This run uses the ASAP7 PDK with modified .lib files. The gates' delay, capacitance and power values were changed, so the results differ from those of the original ASAP7. The other PDK files (.lef, .gds, wire RC) are unchanged.

==> config.mk <==
export PLATFORM = asap7
export DESIGN_NAME = phase_gen
export DESIGN_NICKNAME = d
export VERILOG_FILES = /design/src/rtl/phase_gen_pkg.sv /design/src/rtl/phase_sel.sv /design/src/rtl/phase_gen.sv
export SDC_FILE = /design/constraint.sdc
export NUM_CORES = 1
export LEC_CHECK = 0
export BUFFER_PORTS_ARGS = -buffer_cell BUFx2_ASAP7_75t_R
export CAP_MARGIN = 40
export CORE_UTILIZATION = 51
export CORNER = TC
export CTS_CLUSTER_DIAMETER = 8
export DETAILED_ROUTE_END_ITERATION = 12
export PLACE_DENSITY = 0.73
export SKIP_CTS_REPAIR_TIMING = 1
export SLEW_MARGIN = 40
export SYNTH_ARGS = -nofsm -noshare
export SYNTH_HDL_FRONTEND = slang
export SYNTH_SLANG_ARGS = --single-unit
export TC_NLDM_LIB_FILES = /design/modified/asap7sc7p5t_AO_RVT_TT_nldm_211120.lib /design/modified/asap7sc7p5t_INVBUF_RVT_TT_nldm_220122.lib /design/modified/asap7sc7p5t_OA_RVT_TT_nldm_211120.lib /design/modified/asap7sc7p5t_SIMPLE_RVT_TT_nldm_211120.lib /design/modified/asap7sc7p5t_SEQ_RVT_TT_nldm_220123.lib
==> constraint.sdc <==
# times in ps, capacitances in fF
create_clock -name clk_in -period 510 [get_ports clk_in]
set_input_delay 51 -clock clk_in [delete_from_list [all_inputs] [get_ports clk_in]]
set_output_delay 51 -clock clk_in [all_outputs]
set_load 1 [all_outputs]
==> src/rtl/phase_gen_pkg.sv <==
// phase_gen_pkg: shared types and phase-search helpers for phase_gen.
//   state_e     : FSM state encoding (IDLE, RUN)
//   sel_t       : result of a circular phase search (index, wrap, empty)
//   first_phase : lowest set bit of a mask
//   next_phase  : next set bit strictly above an index, circular, with wrap flag
//   is_last     : true when no enabled phase lies above the given index
// The helpers work on a PH_MAX-wide mask so that any N_PHASES up to 32 can
// zero-extend its mask into them.
package phase_gen_pkg;

    typedef enum logic {
        IDLE = 1'b0,
        RUN  = 1'b1
    } state_e;

    localparam int PH_MAX   = 32;
    localparam int PH_IDX_W = 5;

    typedef struct packed {
        logic [PH_IDX_W-1:0] idx;
        logic                wrap;
        logic                empty;
    } sel_t;

    function automatic logic [PH_IDX_W-1:0] first_phase(input logic [PH_MAX-1:0] mask);
        logic [PH_IDX_W-1:0] idx;
        idx = {PH_IDX_W{1'b0}};
        // Descending scan so the lowest set bit is the last one written.
        for (int i = PH_MAX - 1; i >= 0; i--) begin
            if (mask[i]) begin
                idx = PH_IDX_W'(i);
            end else begin
                idx = idx;
            end
        end
        return idx;
    endfunction

    function automatic sel_t next_phase(input logic [PH_MAX-1:0]   mask,
                                        input logic [PH_IDX_W-1:0] cur_idx,
                                        input int                  n);
        sel_t res;
        // Default is the wrap case: back to the lowest enabled phase.
        res.idx   = first_phase(mask);
        res.wrap  = 1'b1;
        res.empty = (mask == {PH_MAX{1'b0}});
        for (int i = PH_MAX - 1; i >= 0; i--) begin
            if (mask[i] && (i > int'(cur_idx)) && (i < n)) begin
                res.idx  = PH_IDX_W'(i);
                res.wrap = 1'b0;
            end else begin
                res.idx  = res.idx;
            end
        end
        return res;
    endfunction

    function automatic logic is_last(input logic [PH_MAX-1:0]   mask,
                                     input logic [PH_IDX_W-1:0] cur_idx,
                                     input int                  n);
        sel_t res;
        res = next_phase(mask, cur_idx, n);
        return res.wrap;
    endfunction

endpackage

==> src/rtl/phase_sel.sv <==
// phase_sel: combinational circular priority search over the phase mask.
//   mask       : enabled phases, bit i = phase i
//   cur_idx    : currently active phase index
//   next_idx   : next enabled phase strictly above cur_idx, circularly
//   wrap       : no enabled phase above cur_idx (search wrapped to the lowest)
//   mask_empty : mask has no bit set
module phase_sel
    import phase_gen_pkg::*;
#(
    parameter  int N_PHASES = 4,
    localparam int IDX_W    = $clog2(N_PHASES)
) (
    input  logic [N_PHASES-1:0] mask,
    input  logic [IDX_W-1:0]    cur_idx,
    output logic [IDX_W-1:0]    next_idx,
    output logic                wrap,
    output logic                mask_empty
);

    sel_t sel_s;

    // Widen to the package search width, then narrow the result back.
    always_comb begin
        sel_s      = next_phase(PH_MAX'(mask), PH_IDX_W'(cur_idx), N_PHASES);
        next_idx   = IDX_W'(sel_s.idx);
        wrap       = sel_s.wrap;
        mask_empty = sel_s.empty;
    end

endmodule

==> src/rtl/phase_gen.sv <==
// phase_gen: multi-phase one-hot enable generator.
//   clk_in         : system clock, rising edge
//   rst_n_in       : asynchronous active-low reset
//   en_in          : block enable; low aborts a running sequence
//   mode_in        : 0 = continuous, 1 = single-shot
//   start_in       : single-shot trigger, only honoured in IDLE
//   hold_in        : phase length minus one, latched at each phase entry
//   mask_in        : phases in the rotation, latched at each phase entry
//   phase_out      : one-hot active phase, zero when idle
//   phase_idx_out  : active phase index, zero when idle
//   round_done_out : high on the last cycle of the highest phase of the round
//   busy_out       : high while running
// A phase's successor and its end-of-round status are both decided from the
// mask latched when that phase was entered, so round_done_out can be
// registered and still coincide with the final cycle of the round.
module phase_gen
    import phase_gen_pkg::*;
#(
    parameter  int N_PHASES = 4,
    parameter  int CNT_W    = 8,
    localparam int IDX_W    = $clog2(N_PHASES)
) (
    input  logic                clk_in,
    input  logic                rst_n_in,
    input  logic                en_in,
    input  logic                mode_in,
    input  logic                start_in,
    input  logic [CNT_W-1:0]    hold_in,
    input  logic [N_PHASES-1:0] mask_in,
    output logic [N_PHASES-1:0] phase_out,
    output logic [IDX_W-1:0]    phase_idx_out,
    output logic                round_done_out,
    output logic                busy_out
);

    localparam logic [N_PHASES-1:0] PHASE_LSB = {{(N_PHASES-1){1'b0}}, 1'b1};

    state_e              state_r;
    logic [N_PHASES-1:0] phase_r;
    logic [IDX_W-1:0]    idx_r;
    logic                round_done_r;
    logic                busy_r;
    logic [CNT_W-1:0]    cnt_r;
    logic [CNT_W-1:0]    hold_lat_r;
    logic [N_PHASES-1:0] mask_lat_r;

    logic [IDX_W-1:0]    sel_next_s;
    logic                sel_wrap_s;
    logic                lat_empty_s;
    logic                start_ok_s;
    logic [IDX_W-1:0]    entry_idx_s;
    logic                entry_last_s;
    logic                boundary_last_s;
    logic                mask_zero_s;
    logic                hold_zero_s;

    phase_sel #(
        .N_PHASES (N_PHASES)
    ) u_phase_sel (
        .mask       (mask_lat_r),
        .cur_idx    (idx_r),
        .next_idx   (sel_next_s),
        .wrap       (sel_wrap_s),
        .mask_empty (lat_empty_s)
    );

    // Start qualification and end-of-round flags for the phase about to be entered.
    always_comb begin
        mask_zero_s     = (mask_in == {N_PHASES{1'b0}});
        hold_zero_s     = (hold_in == {CNT_W{1'b0}});
        start_ok_s      = en_in && !mask_zero_s && (!mode_in || start_in);
        entry_idx_s     = IDX_W'(first_phase(PH_MAX'(mask_in)));
        entry_last_s    = is_last(PH_MAX'(mask_in), PH_IDX_W'(entry_idx_s), N_PHASES);
        boundary_last_s = is_last(PH_MAX'(mask_in), PH_IDX_W'(sel_next_s), N_PHASES);
    end

    // FSM, hold counter, latched programming and registered outputs.
    always_ff @(posedge clk_in or negedge rst_n_in) begin
        if (!rst_n_in) begin
            state_r      <= IDLE;
            phase_r      <= {N_PHASES{1'b0}};
            idx_r        <= {IDX_W{1'b0}};
            round_done_r <= 1'b0;
            busy_r       <= 1'b0;
            cnt_r        <= {CNT_W{1'b0}};
            hold_lat_r   <= {CNT_W{1'b0}};
            mask_lat_r   <= {N_PHASES{1'b0}};
        end else begin
            case (state_r)
                IDLE: begin
                    if (start_ok_s) begin
                        state_r      <= RUN;
                        idx_r        <= entry_idx_s;
                        phase_r      <= PHASE_LSB << entry_idx_s;
                        mask_lat_r   <= mask_in;
                        hold_lat_r   <= hold_in;
                        cnt_r        <= {CNT_W{1'b0}};
                        busy_r       <= 1'b1;
                        // A one-cycle phase is its own last cycle.
                        round_done_r <= hold_zero_s && entry_last_s;
                    end else begin
                        state_r      <= IDLE;
                        phase_r      <= {N_PHASES{1'b0}};
                        idx_r        <= {IDX_W{1'b0}};
                        round_done_r <= 1'b0;
                        busy_r       <= 1'b0;
                        cnt_r        <= {CNT_W{1'b0}};
                    end
                end
                RUN: begin
                    if (!en_in) begin
                        state_r      <= IDLE;
                        phase_r      <= {N_PHASES{1'b0}};
                        idx_r        <= {IDX_W{1'b0}};
                        round_done_r <= 1'b0;
                        busy_r       <= 1'b0;
                        cnt_r        <= {CNT_W{1'b0}};
                    end else if (cnt_r != hold_lat_r) begin
                        cnt_r        <= cnt_r + CNT_W'(1);
                        // Raise the pulse as the counter enters its terminal value.
                        round_done_r <= ((cnt_r + CNT_W'(1)) == hold_lat_r) && sel_wrap_s;
                    end else if ((mode_in && sel_wrap_s) || mask_zero_s || lat_empty_s) begin
                        state_r      <= IDLE;
                        phase_r      <= {N_PHASES{1'b0}};
                        idx_r        <= {IDX_W{1'b0}};
                        round_done_r <= 1'b0;
                        busy_r       <= 1'b0;
                        cnt_r        <= {CNT_W{1'b0}};
                    end else begin
                        idx_r        <= sel_next_s;
                        phase_r      <= PHASE_LSB << sel_next_s;
                        mask_lat_r   <= mask_in;
                        hold_lat_r   <= hold_in;
                        cnt_r        <= {CNT_W{1'b0}};
                        round_done_r <= hold_zero_s && boundary_last_s;
                    end
                end
                default: begin
                    state_r      <= IDLE;
                    phase_r      <= {N_PHASES{1'b0}};
                    idx_r        <= {IDX_W{1'b0}};
                    round_done_r <= 1'b0;
                    busy_r       <= 1'b0;
                    cnt_r        <= {CNT_W{1'b0}};
                end
            endcase
        end
    end

    assign phase_out      = phase_r;
    assign phase_idx_out  = idx_r;
    assign round_done_out = round_done_r;
    assign busy_out       = busy_r;

endmodule
==> asap7_excerpts/config.mk <==
# Some lines of asap7/config.mk
# A value set with ?= is a default, which the design's own settings replace.
export DONT_USE_CELLS          = *x1p*_ASAP7* *xp*_ASAP7*
export DONT_USE_CELLS          += SDF* ICG*
export IO_PLACER_H             ?= M4
export IO_PLACER_V             ?= M5
export MIN_ROUTING_LAYER       ?= M2
export MIN_CLK_ROUTING_LAYER   ?= M4
export MAX_ROUTING_LAYER       ?= M7
==> asap7_excerpts/tech.lef <==
# Some lines of asap7/lef/asap7_tech_1x_201209.lef
LAYER M1
  TYPE ROUTING ;
  DIRECTION VERTICAL ;
  PITCH 0.036 ;
  WIDTH 0.018 ;
END M1
LAYER M2
  TYPE ROUTING ;
  DIRECTION HORIZONTAL ;
  WIDTH 0.018 ;
  PITCH 0.045 0.036 ;
END M2
LAYER M3
  TYPE ROUTING ;
  DIRECTION VERTICAL ;
  PITCH 0.036 ;
  WIDTH 0.018 ;
END M3
LAYER M4
  TYPE ROUTING ;
  DIRECTION HORIZONTAL ;
  PITCH 0.048 ;
  WIDTH 0.024 ;
END M4
LAYER M5
  TYPE ROUTING ;
  DIRECTION VERTICAL ;
  PITCH 0.048 ;
  WIDTH 0.024 ;
END M5
LAYER M6
  TYPE ROUTING ;
  DIRECTION HORIZONTAL ;
  PITCH 0.064 ;
  WIDTH 0.032 ;
END M6
LAYER M7
  TYPE ROUTING ;
  DIRECTION VERTICAL ;
  PITCH 0.064 ;
  WIDTH 0.032 ;
  TYPE ROUTING ;
  DIRECTION VERTICAL ;
END M7
# Some lines of asap7/lef/asap7sc7p5t_28_R_1x_220121a.lef
SITE asap7sc7p5t
  CLASS CORE ;
  SIZE 0.054 BY 0.270 ;
END asap7sc7p5t
==> asap7_excerpts/setRC.tcl <==
# Some lines of asap7/setRC.tcl
# kohm/um and fF/um, for estimates until the routed wires are extracted.
set_layer_rc -layer M2 -resistance 4.62311E-02 -capacitance 1.84542E-01
set_layer_rc -layer M3 -resistance 3.63251E-02 -capacitance 1.53955E-01
set_layer_rc -layer M4 -resistance 2.03083E-02 -capacitance 1.89434E-01
set_layer_rc -layer M5 -resistance 1.93005E-02 -capacitance 1.71593E-01
set_layer_rc -layer M6 -resistance 1.18619E-02 -capacitance 1.76146E-01
set_layer_rc -layer M7 -resistance 1.25311E-02 -capacitance 1.47030E-01
set_wire_rc -signal -resistance 3.23151E-02 -capacitance 1.73323E-01
set_wire_rc -clock -resistance 5.13971E-02 -capacitance 1.44549E-01
==> asap7_excerpts/modified/cells.lib <==
/* Modified .lib (not the original ASAP7 values) */
/* Excerpt of the modified library that the flow read. It holds, for a selection of cell families,
   the type with the most total area after synthesis (run 1). Some cells of the worst setup path
   after layout (run 1) are included. Some of that path's arcs have their delay table, with only the
   index points near the path's slews and loads. Where several tables fit an arc's edges, the
   slowest sets its delay; tables that set no delay on this path are left out. The other tables are
   samples, cut to their first index points. All files have the units and conditions of the first.
   Everything else is left out. */
/* /design/modified/asap7sc7p5t_AO_RVT_TT_nldm_211120.lib (modified) */
library (asap7sc7p5t_AO_RVT_TT_nldm_211120) {
  delay_model : table_lookup;
  capacitive_load_unit (1,ff);
  leakage_power_unit : "1pW";
  time_unit : "1ps";
  voltage_unit : "1V";
  nom_voltage : 0.7;
  lu_table_template (delay_template_7x7_x1) {
    variable_1 : input_net_transition;
    variable_2 : total_output_net_capacitance;
  }
  power_lut_template (power_template_7x7_x1) {
    variable_1 : input_transition_time;
    variable_2 : total_output_net_capacitance;
  }
  cell (AO21x1_ASAP7_75t_R) {
    area : 0.08748;
    leakage_power () {
      value : 218.399;
    }
    pin (Y) {
      direction : output;
      function : "(A1 * A2) + (B)";
      internal_power () {
        related_pin : "B";
        when : "(!A1 * !A2)";
        rise_power (power_template_7x7_x1) {
          index_1 ("5, 10, 20");
          index_2 ("0.72, 1.44, 2.88");
          values ( \
            "0.110168, 0.114587, 0.118205", \
            "0.105634, 0.109803, 0.113554", \
            "0.101191, 0.104705, 0.109438" \
          );
        }
      }
    }
    pin (A1) {
      direction : input;
      capacitance : 0.594947;
    }
    pin (A2) {
      direction : input;
      capacitance : 0.609921;
    }
    pin (B) {
      direction : input;
      capacitance : 0.610689;
    }
  }
  cell (AO32x2_ASAP7_75t_R) {
    area : 0.13122;
    pin (Y) {
      direction : output;
      function : "(A1 * A2 * A3) + (B1 * B2)";
      timing () {
        related_pin : "A3";
        timing_sense : positive_unate;
        timing_type : combinational;
        when : "(A1 * A2 * B1 * !B2)";
        cell_fall (delay_template_7x7_x1) {
          index_1 ("40, 80, 160");
          index_2 ("1.44, 2.88, 5.76");
          values ( \
            "83.5396, 90.781, 102.43", \
            "100.273, 107.785, 119.524", \
            "126.103, 134.073, 146.572" \
          );
        }
      }
    }
    pin (A1) {
      direction : input;
      capacitance : 0.543987;
    }
    pin (A2) {
      direction : input;
      capacitance : 0.445822;
    }
    pin (A3) {
      direction : input;
      capacitance : 0.496475;
    }
    pin (B1) {
      direction : input;
      capacitance : 0.475576;
    }
    pin (B2) {
      direction : input;
      capacitance : 0.429438;
    }
  }
}
/* /design/modified/asap7sc7p5t_INVBUF_RVT_TT_nldm_220122.lib (modified) */
library (asap7sc7p5t_INVBUF_RVT_TT_nldm_211120) {
  lu_table_template (delay_template_7x7_x1) {
    variable_1 : input_net_transition;
    variable_2 : total_output_net_capacitance;
  }
  cell (BUFx2_ASAP7_75t_R) {
    area : 0.0729;
    leakage_power () {
      value : 227.831;
    }
    pin (Y) {
      direction : output;
      function : "A";
    }
    pin (A) {
      direction : input;
      capacitance : 0.550307;
    }
  }
  cell (BUFx3_ASAP7_75t_R) {
    area : 0.08748;
    pin (Y) {
      direction : output;
      function : "A";
      timing () {
        related_pin : "A";
        timing_sense : positive_unate;
        timing_type : combinational;
        cell_fall (delay_template_7x7_x1) {
          index_1 ("20, 40, 80");
          index_2 ("11.52, 23.04");
          values ( \
            "37.5789, 51.4064", \
            "44.8157, 58.5127", \
            "54.8484, 68.6798" \
          );
        }
      }
    }
    pin (A) {
      direction : input;
      capacitance : 0.648478;
    }
  }
  cell (INVx1_ASAP7_75t_R) {
    area : 0.04374;
    leakage_power () {
      value : 91.5743;
    }
    pin (Y) {
      direction : output;
      function : "!A";
      timing () {
        related_pin : "A";
        timing_sense : negative_unate;
        timing_type : combinational;
        cell_rise (delay_template_7x7_x1) {
          index_1 ("5, 10");
          index_2 ("0.72, 1.44");
          values ( \
            "11.3968, 16.2381", \
            "14.3539, 19.1662" \
          );
        }
      }
    }
    pin (A) {
      direction : input;
      capacitance : 0.675722;
    }
  }
}
/* /design/modified/asap7sc7p5t_OA_RVT_TT_nldm_211120.lib (modified) */
library (asap7sc7p5t_OA_RVT_TT_nldm_211120) {
  lu_table_template (delay_template_7x7_x1) {
    variable_1 : input_net_transition;
    variable_2 : total_output_net_capacitance;
  }
  cell (OA21x2_ASAP7_75t_R) {
    area : 0.10206;
    leakage_power () {
      value : 245.394;
    }
    pin (Y) {
      direction : output;
      function : "(A1 * B) + (A2 * B)";
      timing () {
        related_pin : "A1";
        timing_sense : positive_unate;
        timing_type : combinational;
        cell_rise (delay_template_7x7_x1) {
          index_1 ("5, 10, 20");
          index_2 ("1.44, 2.88");
          values ( \
            "32.1834, 37.8104", \
            "34.5039, 40.1272", \
            "39.5548, 45.0926" \
          );
        }
      }
    }
    pin (A1) {
      direction : input;
      capacitance : 0.532497;
    }
    pin (A2) {
      direction : input;
      capacitance : 0.561495;
    }
    pin (B) {
      direction : input;
      capacitance : 0.549748;
    }
  }
}
/* /design/modified/asap7sc7p5t_SIMPLE_RVT_TT_nldm_211120.lib (modified) */
library (asap7sc7p5t_SIMPLE_RVT_TT_nldm_211120) {
  lu_table_template (delay_template_7x7_x1) {
    variable_1 : input_net_transition;
    variable_2 : total_output_net_capacitance;
  }
  power_lut_template (power_template_7x7_x1) {
    variable_1 : input_transition_time;
    variable_2 : total_output_net_capacitance;
  }
  cell (AND3x1_ASAP7_75t_R) {
    area : 0.08748;
    leakage_power () {
      value : 117.889;
    }
    pin (Y) {
      direction : output;
      function : "(A * B * C)";
      timing () {
        related_pin : "A";
        timing_sense : positive_unate;
        timing_type : combinational;
        cell_rise (delay_template_7x7_x1) {
          index_1 ("5, 10, 20");
          index_2 ("0.72, 1.44, 2.88");
          values ( \
            "22.1222, 25.9425, 32.4757", \
            "23.431, 27.299, 33.7572", \
            "26.3258, 30.0825, 36.6044" \
          );
        }
      }
    }
    pin (A) {
      direction : input;
      capacitance : 0.489497;
    }
    pin (B) {
      direction : input;
      capacitance : 0.459002;
    }
    pin (C) {
      direction : input;
      capacitance : 0.458401;
    }
  }
  cell (NAND2x1_ASAP7_75t_R) {
    area : 0.08748;
    leakage_power () {
      value : 184.296;
    }
    pin (Y) {
      direction : output;
      function : "(!A) + (!B)";
      timing () {
        related_pin : "A";
        timing_sense : negative_unate;
        timing_type : combinational;
        cell_rise (delay_template_7x7_x1) {
          index_1 ("5, 10");
          index_2 ("0.72, 1.44");
          values ( \
            "15.877, 20.4122", \
            "18.5015, 23.1856" \
          );
        }
      }
    }
    pin (A) {
      direction : input;
      capacitance : 0.802048;
    }
    pin (B) {
      direction : input;
      capacitance : 0.802168;
    }
  }
  cell (NOR2x1_ASAP7_75t_R) {
    area : 0.08748;
    leakage_power () {
      value : 146.892;
    }
    pin (Y) {
      direction : output;
      function : "(!A * !B)";
      timing () {
        related_pin : "B";
        timing_sense : negative_unate;
        timing_type : combinational;
        cell_rise (delay_template_7x7_x1) {
          index_1 ("40, 80");
          index_2 ("0.72, 1.44");
          values ( \
            "16.6161, 21.6387", \
            "21.0943, 27.9395" \
          );
        }
      }
      internal_power () {
        related_pin : "B";
        rise_power (power_template_7x7_x1) {
          index_1 ("5, 10, 20");
          index_2 ("0.72, 1.44");
          values ( \
            "0.19843, 0.202319", \
            "0.192139, 0.198123", \
            "0.18782, 0.191008" \
          );
        }
      }
    }
    pin (A) {
      direction : input;
      capacitance : 0.961306;
    }
    pin (B) {
      direction : input;
      capacitance : 0.976493;
    }
  }
  cell (OR4x1_ASAP7_75t_R) {
    area : 0.10206;
    leakage_power () {
      value : 102.151;
    }
    pin (Y) {
      direction : output;
      function : "(A) + (B) + (C) + (D)";
      timing () {
        related_pin : "A";
        timing_sense : positive_unate;
        timing_type : combinational;
        cell_rise (delay_template_7x7_x1) {
          index_1 ("5, 10");
          index_2 ("0.72, 1.44, 2.88");
          values ( \
            "17.9503, 22.0277, 29.7723", \
            "20.2046, 24.2627, 32.0144" \
          );
        }
      }
    }
    pin (A) {
      direction : input;
      capacitance : 0.524634;
    }
    pin (B) {
      direction : input;
      capacitance : 0.485632;
    }
    pin (C) {
      direction : input;
      capacitance : 0.482044;
    }
    pin (D) {
      direction : input;
      capacitance : 0.499164;
    }
  }
  cell (TIEHIx1_ASAP7_75t_R) {
    area : 0.04374;
    leakage_power () {
      value : 1.20126;
    }
    pin (H) {
      direction : output;
      function : "1";
    }
  }
  cell (XNOR2x2_ASAP7_75t_R) {
    area : 0.16038;
    leakage_power () {
      value : 300.402;
    }
    pin (Y) {
      direction : output;
      function : "(A * B) + (!A * !B)";
      timing () {
        related_pin : "A";
        timing_sense : positive_unate;
        timing_type : combinational;
        when : "B";
        cell_rise (delay_template_7x7_x1) {
          index_1 ("5, 10, 20");
          index_2 ("1.44, 2.88");
          values ( \
            "24.5785, 28.7265", \
            "25.8744, 30.0219", \
            "28.3977, 32.5314" \
          );
        }
      }
    }
    pin (A) {
      direction : input;
      capacitance : 0.865663;
    }
    pin (B) {
      direction : input;
      capacitance : 0.83691;
    }
  }
}
/* /design/modified/asap7sc7p5t_SEQ_RVT_TT_nldm_220123.lib (modified) */
library (asap7sc7p5t_SEQ_RVT_TT_nldm_220123) {
  lu_table_template (delay_template_7x7) {
    variable_1 : input_net_transition;
    variable_2 : total_output_net_capacitance;
  }
  power_lut_template (passive_power_template_7x1) {
    variable_1 : input_transition_time;
  }
  cell (DFFASRHQNx1_ASAP7_75t_R) {
    area : 0.37908;
    leakage_power () {
      value : 461.688;
    }
    pin (QN) {
      direction : output;
      function : "IQN";
      timing () {
        related_pin : "CLK";
        timing_sense : non_unate;
        timing_type : rising_edge;
        cell_fall (delay_template_7x7) {
          index_1 ("10, 20, 40");
          index_2 ("5.76, 11.52, 23.04");
          values ( \
            "93.0832, 117.513, 161.327", \
            "96.8836, 121.316, 165.13", \
            "103.293, 127.742, 171.523" \
          );
        }
      }
    }
    pin (CLK) {
      direction : input;
      capacitance : 0.370319;
      internal_power () {
        when : "(!D * !RESETN * !SETN * !QN)";
        rise_power (passive_power_template_7x1) {
          index_1 ("5, 10");
          values ( \
            "0.248323, 0.24562" \
          );
        }
      }
    }
    pin (D) {
      direction : input;
      capacitance : 0.449343;
    }
    pin (RESETN) {
      direction : input;
      capacitance : 0.591832;
    }
    pin (SETN) {
      direction : input;
      capacitance : 0.86356;
    }
    ff (IQN,IQNN) {
      clear : "!SETN";
      clocked_on : "CLK";
      next_state : "!D";
      preset : "!RESETN";
    }
  }
}
# results with the modified .lib
The excerpt's cells in the synthesized netlist (run 1)
- instances and area (cell ; number ; area of all instances (sq um)):
    DFFASRHQNx1 ; 29 ; 10.993
    AO21x1 ; 27 ; 2.362
    NOR2x1 ; 19 ; 1.662
    XNOR2x2 ; 10 ; 1.604
    INVx1 ; 26 ; 1.137
    NAND2x1 ; 12 ; 1.050
    AND3x1 ; 10 ; 0.875
    OR4x1 ; 7 ; 0.714
    OA21x2 ; 5 ; 0.510
    BUFx2 ; 5 ; 0.364
    BUFx3 ; 4 ; 0.350
    TIEHIx1 ; 1 ; 0.044
    other types (19) ; 61 ; 6.911
    total ; 216 ; 28.577

Slew, load and delay along the final worst setup path (run 1)
Extracted parasitics: loads include the wires, and delays are computed at the effective capacitance, not at the whole load.
- path kind: register to register
- launch clock arrival: 52.0 ps
- arcs (cell ; pins ; edge in and out ; wire delay to the input (ps) ; slew at the input (ps) ; output load (fF) ; arc delay (ps)):
    DFFASRHQNx1 ; CLK->QN ; rise->fall ; 0.0 ; 23.9 ; 6.03 ; 99.1
    AO21x1 ; A2->Y ; fall->fall ; 0.5 ; 67.3 ; 2.59 ; 72.8
    AO21x1 ; A2->Y ; fall->fall ; 0.3 ; 42.7 ; 2.70 ; 65.7
    AO32x2 ; A3->Y ; fall->fall ; 0.1 ; 43.8 ; 0.71 ; 81.4
    BUFx3 ; A->Y ; fall->fall ; 0.1 ; 21.8 ; 21.63 ; 47.6
    NOR2x1 ; B->Y ; fall->rise ; 6.1 ; 65.9 ; 0.94 ; 21.4
    AO21x1 ; B->Y ; rise->rise ; 0.1 ; 26.3 ; 0.73 ; 35.7
- arrival: 483.1 ps
- required time: 542.6 ps
- path slack: 59.5 ps

# results with the modified .lib
==> run metrics, run 1 <==
vias per cell 6.645; vias in the first global route 1980; ratio of cells with drive above 1 in the final layout ~28%; M4 wire length approximately 51 um; cell breakdown of the critical path AO21x1, AO21x1, AO32x2, BUFx3, NOR2x1, AO21x1; post-route cell area between 30 and 40 um^2; area of the multi-input gates 15.38 um^2; drt wl/cell ~1.7 um; Syn Inst Count 216; crit path DAT 483 ps; Max-cap violations 0; setup ws final 59.50 ps; area of the mapped netlist 28.58 um^2; simple-gate area share of the yosys netlist 24.64%; synth unique cells 31; switching power roughly 0.00014 W; Core Rows 27; Fin. Hold Viols 0; syn_area_per_cell 0.1323 um^2; commonest cells in the synthesized netlist DFFASRHQNx1 (29), AO21x1 (27), INVx1 (26); Reg power frac 34.7%; gr ovfl total 0; largest family of logic cells by synthesized area simple AND/OR/NAND/NOR gates; Worst Skew 5.008 ps; Clock Sinks 29; Most used DFF post-synth DFFASRHQNx1; Max Used Layer M5; post-synth top area cell DFFASRHQNx1; die area approximately 90 um^2; Starting Density approximately 53%; Slowest cell on crit path DFFASRHQNx1; htree depth 2; root buffer cell BUFx2; relative slew slack 63.57%; routed length on M2 225 um; DPL Wire Length 419.2 um; maximum vdd drop 1.692 mV; Final Slew Violations 0; Startpoint Class register; pre-CTS worst setup slack 62.16 ps; Clock transition at path regs 28 ps; drt pass-1 iters 3; Post-Route WL 547 um; area grow syn2layout 16.07%; n_diodes 0; storage element area 10.99 um^2; largest cells by area after synthesis DFFASRHQNx1 (38%), AO21x1 (8.3%), NOR2x1 (5.8%), XNOR2x2 (5.6%), INVx1 (4.0%); die width ~9.5 um; critical path's largest stage delay 99 ps; Placeable Area 54.33 um^2; Design Power 0.0003187 W; Fmax 2220 MHz; Clock Tree Buf Depth 2; cell mode on critical path AO21x1; Area after DPL between 30 and 40 um^2; overall routing resource usage 7.983%; final antenna-violating net count 0; FILL cells ~320; Via Count 2153; Final Critical Period approximately 450 ps; FF-to-FF path depth 6; Compound-Gate Fraction of Synth Area ~22%; register area share after synthesis 38.47%; Yosys top cell area share 38.47%; CTS tree done; DP Cell Count 317; I/O pins 25; number of nets in the layout 287; status finished clean; largest net degree at the start of global routing 30; Synthesis Warnings 1; most common cell in the synthesized netlist DFFASRHQNx1; M3 routed WL 255 um; die height 9.485 um; GPL Wtd Cong between 0.5 and 0.6; DR iter-0 viols 22; Leak Pwr 32.78 nW; Crit. End Element register; Post-synth ARST share 100.0%; CTS buffer count 5; PwrDens 9609 nW/um^2; adder-cell area share of the yosys netlist 0%; I/O Buffers 24; Switching Fraction 42.54%; RSZ-0062 raised after global routing false; Setup TNS Final 0 ps; Crit path required time 543 ps; Setup violations, final 0; worst-margin pin slew between 100 and 150 ps; DRC violations left 0; Setup CP Type register to register; Final Cycle Share 88.33%; internal power 0.0001831 W; post-synthesis xor/xnor area fraction ~6.7%; combinational share of power a little under three fifths; crit path max fanout 24; first-pass GRT wire length 918 um; latest clock arrival within the worst-skew pair 54 ps; Hold Path Class primary input to asynchronous set/reset pin; Clk network pwr share 9.0%; Layout Cells excl Fill 324; #FFs+latches synth 29
==> through the flow <==
stage               hold WS, ps  utilization [%]
finish                    6.960            61.06
global route              8.625            61.06
CTS                       8.924            61.06
detailed placement        71.87            60.17
global placement          71.56            60.17
floorplan                 27.09                -
==> cells by family after synthesis <==
family / after synthesis
AOI/OAI and AO/OA: 60
DFF: 29
other: 1
xor gates and xnor gates: 12
and+or+nand+nor: 76
buffers and inverters: 38
==> power groups by stage <==
stage | Sequential (W) | Clock [W] | Combinational, W
6_report | 0.000110 | 0.0000285 | 0.000180
3_5_place_dp | 0.000112 | 0 | 0.000178
4_1_cts | 0.000110 | 0.0000287 | 0.000179
2_1_floorplan | 0.000108 | 0 | 0.000154
5_1_grt | 0.000112 | 0.0000309 | 0.000189
3_3_place_gp | 0.000112 | 0 | 0.000177
==> cell usage in the layout (no fill, tap or decap), drive strengths merged, types with 7 or more instances in the layout <==
| master | instances |
|---|---|
| AND2 | 9 |
| AND3 | 10 |
| AO21 | 27 |
| AOI21 | 8 |
| BUF | 36 |
| DFFASRHQN | 29 |
| INV | 28 |
| NAND2 | 12 |
| NOR2 | 19 |
| OR4 | 7 |
| TIEHI | 29 |
| XNOR2 | 10 |
==> state kept, by name, summed over array words and instances, names as in the netlist <==
signal          count
hold_lat_r          8
phase_out           4
round_done_out      1
busy_out            1
cnt_r               8
state_r             1
mask_lat_r          4
phase_idx_out       2
==> cell type report <==
type                            instances  area share (%)
Clock buffer                            6           1.319
Clock inverter                          1          0.1319
Inverter                               27           3.604
Multi-Input combinational cell        148           46.37
Sequential cell                        29           33.14
Tap cell                               54           4.747
Tie cell                               29           3.824
Timing Repair Buffer                   30           6.857
==> critical path, delay by kind of cell, from the launching register on <==
family,cells,cell delay (ps)
compound gates,4,256
flops,1,99
buf+inv,1,48
simple gates,1,21
==> path summary, 6_finish.rpt <==
path | start | to | slack (ps)
worst max register to register | phase_idx_out[0] | hold_lat_r[7] | 60
min in group clk_in | hold_in[2] | hold_lat_r[2] | 31
worst max-delay path | phase_idx_out[0] | hold_lat_r[7] | 60
max in group asynchronous | rst_n_in | phase_idx_out[0] | 471
worst min register to register | phase_out[3] | phase_out[3] | 75
worst min-delay path | rst_n_in | cnt_r[5] | 7
==> per-layer routing <==
layer | GRT usage (%) | vias up
M3 | 15.41 | 119
M4 | 2.526 | 20
M7 | 0 | -
M1 | - | 829
M2 | 18.92 | 1185
M5 | 2.111 | 0
M6 | 0 | 0
(Power assumes the default switching activity.)
==> inputs of run 2 (changes only) <==
--- a/config.mk
+++ b/config.mk
@@ -11,7 +11,7 @@
 export CORNER = TC
 export CTS_CLUSTER_DIAMETER = 8
 export DETAILED_ROUTE_END_ITERATION = 12
-export PLACE_DENSITY = 0.73
+export PLACE_DENSITY_LB_ADDON = 0.1
 export SKIP_CTS_REPAIR_TIMING = 1
 export SLEW_MARGIN = 40
 export SYNTH_ARGS = -nofsm -noshare
# results with the modified .lib
==> run 2 against run 1 <==
Effect of this change:
- utilization rose by 0.62 points
- flip-flop and latch count did not move
- critical endpoint is now round_done_out
- critical path depth did not move
- combinational power barely moved
- global-route usage barely moved
- largest cell class unchanged
==> run metrics, run 2 (synthesized netlist as in run 1, its figures left out) <==
crit path DAT 483 ps; Clock Tree Buf Depth 2; GPL Wtd Cong 0.5165; Placeable Area 54.33 um^2; FF-to-FF Start cnt_r[2]; worst-margin pin slew 113.3 ps; Clock transition at path regs around 32 ps; Via Count 2129; die height ~9.5 um; Setup violations, final 0; R2R Setup Slk 59 ps; R2R Path End round_done_out; Final Critical Period ~450 ps; post-route cell area approximately 34 um^2; Core Rows 27; root buffer cell BUFx2; Crit path required time ~540 ps; PwrDens between 9000 and 10000 nW/um^2; status finished clean; Worst Skew between 4 and 5 ps; RSZ-0062 raised after global routing false; final core utilization 61.67%; Design Power about 0.00033 W; FF-to-FF path depth 6; Max-cap violations 0; final antenna-violating net count 0; FILL cells 335; gr ovfl total 0; I/O Buffers 24; drt pass-1 iters 3; relative slew slack 64.58%; vias in the first global route around 1900; drt wl/cell approximately 1.7 um; Startpoint Class register; Area after DPL 32.69 um^2; Clock Sinks 29; vias per cell 6.551; overall routing resource usage 7.985%; Hold Path Class primary input to asynchronous set/reset pin; CP Capture Point round_done_out; number of nets in the layout 287; die width 9.485 um; Setup CP Type register to register; Post-Route WL about 540 um; first-pass GRT wire length 908 um; CTS tree done; DR iter-0 viols 24; ratio of cells with drive above 1 in the final layout 28.41%; Fin. Hold Viols 0; DRC violations left 0; Top Registers cnt_r x8, hold_lat_r x8; Leak Pwr 33.70 nW; n_diodes 0; Setup TNS Final 0 ps; latest clock arrival within the worst-skew pair roughly 56 ps; pre-CTS worst setup slack 66.32 ps; setup ws final between 50 and 60 ps; die area 89.97 um^2; Crit. End Element register; Fmax 2219 MHz; htree depth 2; Final Slew Violations 0; largest net degree at the start of global routing 30; crit path max fanout 7; area grow syn2layout 17.24%; maximum vdd drop 1.790 mV; CP Launch Point cnt_r[2]; CTS buffer count 5; I/O pins 25; Final Cycle Share 88.35%; DPL Wire Length ~420 um; Starting Density between 50% and 60%; leading cell types in the layout, fill and taps excluded DFFASRHQNx1 (29), TIEHIx1 (29), BUFx2 (29), AO21x1 (27), INVx1 (26)
## run 2: changes by cell type in the layout (fill, tap and decap cells not counted)
cell,before,now
INVx1,27,26
BUFx16f,0,1
BUFx2,30,29
INVx2,1,2
INVx3,0,1
## run 2: per-layer routing
metal,global-route usage [%],vias to the layer above,routed length [um]
M1,-,830,-
M6,0,0,0
M7,0,-,0
M4,2.940,18,53
M3,14.87,112,257
M2,19.02,1169,215
M5,2.303,0,14
## run 2: worst min-delay path by stage
stage,from,end,depth (start not counted)
after global routing,rst_n_in,phase_idx_out[0],1
after detailed placement,rst_n_in,phase_idx_out[0],1
after global placement,rst_n_in,phase_idx_out[0],1
after floorplan,rst_n_in,busy_out,0
after CTS,rst_n_in,phase_idx_out[0],1
final,rst_n_in,phase_idx_out[0],1
## run 2: worst max-delay path: stages, from the launching register on
cell and delay [ps]:
DFFASRHQNx1 93, OR5x1 97, OR3x1 49, OA211x2 56, OA21x2 41, OR5x1 66, NAND3x1 24
## run 2: power breakdown
part            total, W  internal [W]  switching [W]  leakage (nW)
logic           0.000180     0.0000913      0.0000885          24.7
clock network  0.0000416     0.0000177      0.0000239          1.65
registers       0.000109     0.0000828      0.0000264          7.38
## run 2: layout make-up
type                            instances  area, um^2  area share, %
Clock buffer                            6      0.6853          2.045
Clock inverter                          2      0.1312         0.3916
Inverter                               27       1.196          3.568
Multi-Input combinational cell        148       15.38          45.91
Sequential cell                        29       10.99          32.81
Tap cell                               54       1.575          4.700
Tie cell                               29       1.268          3.786
Timing Repair Buffer                   30       2.274          6.789
## run 2: per-stage QoR
| stage | hold WS (ps) | std cells |
|---|---|---|
| after global routing | 4.047 | 325 |
| final | 3.223 | 325 |
| after CTS | 3.771 | 325 |
| after global placement | 71.15 | 317 |
| after detailed placement | 71.24 | 317 |
| after floorplan | 27.09 | 244 |
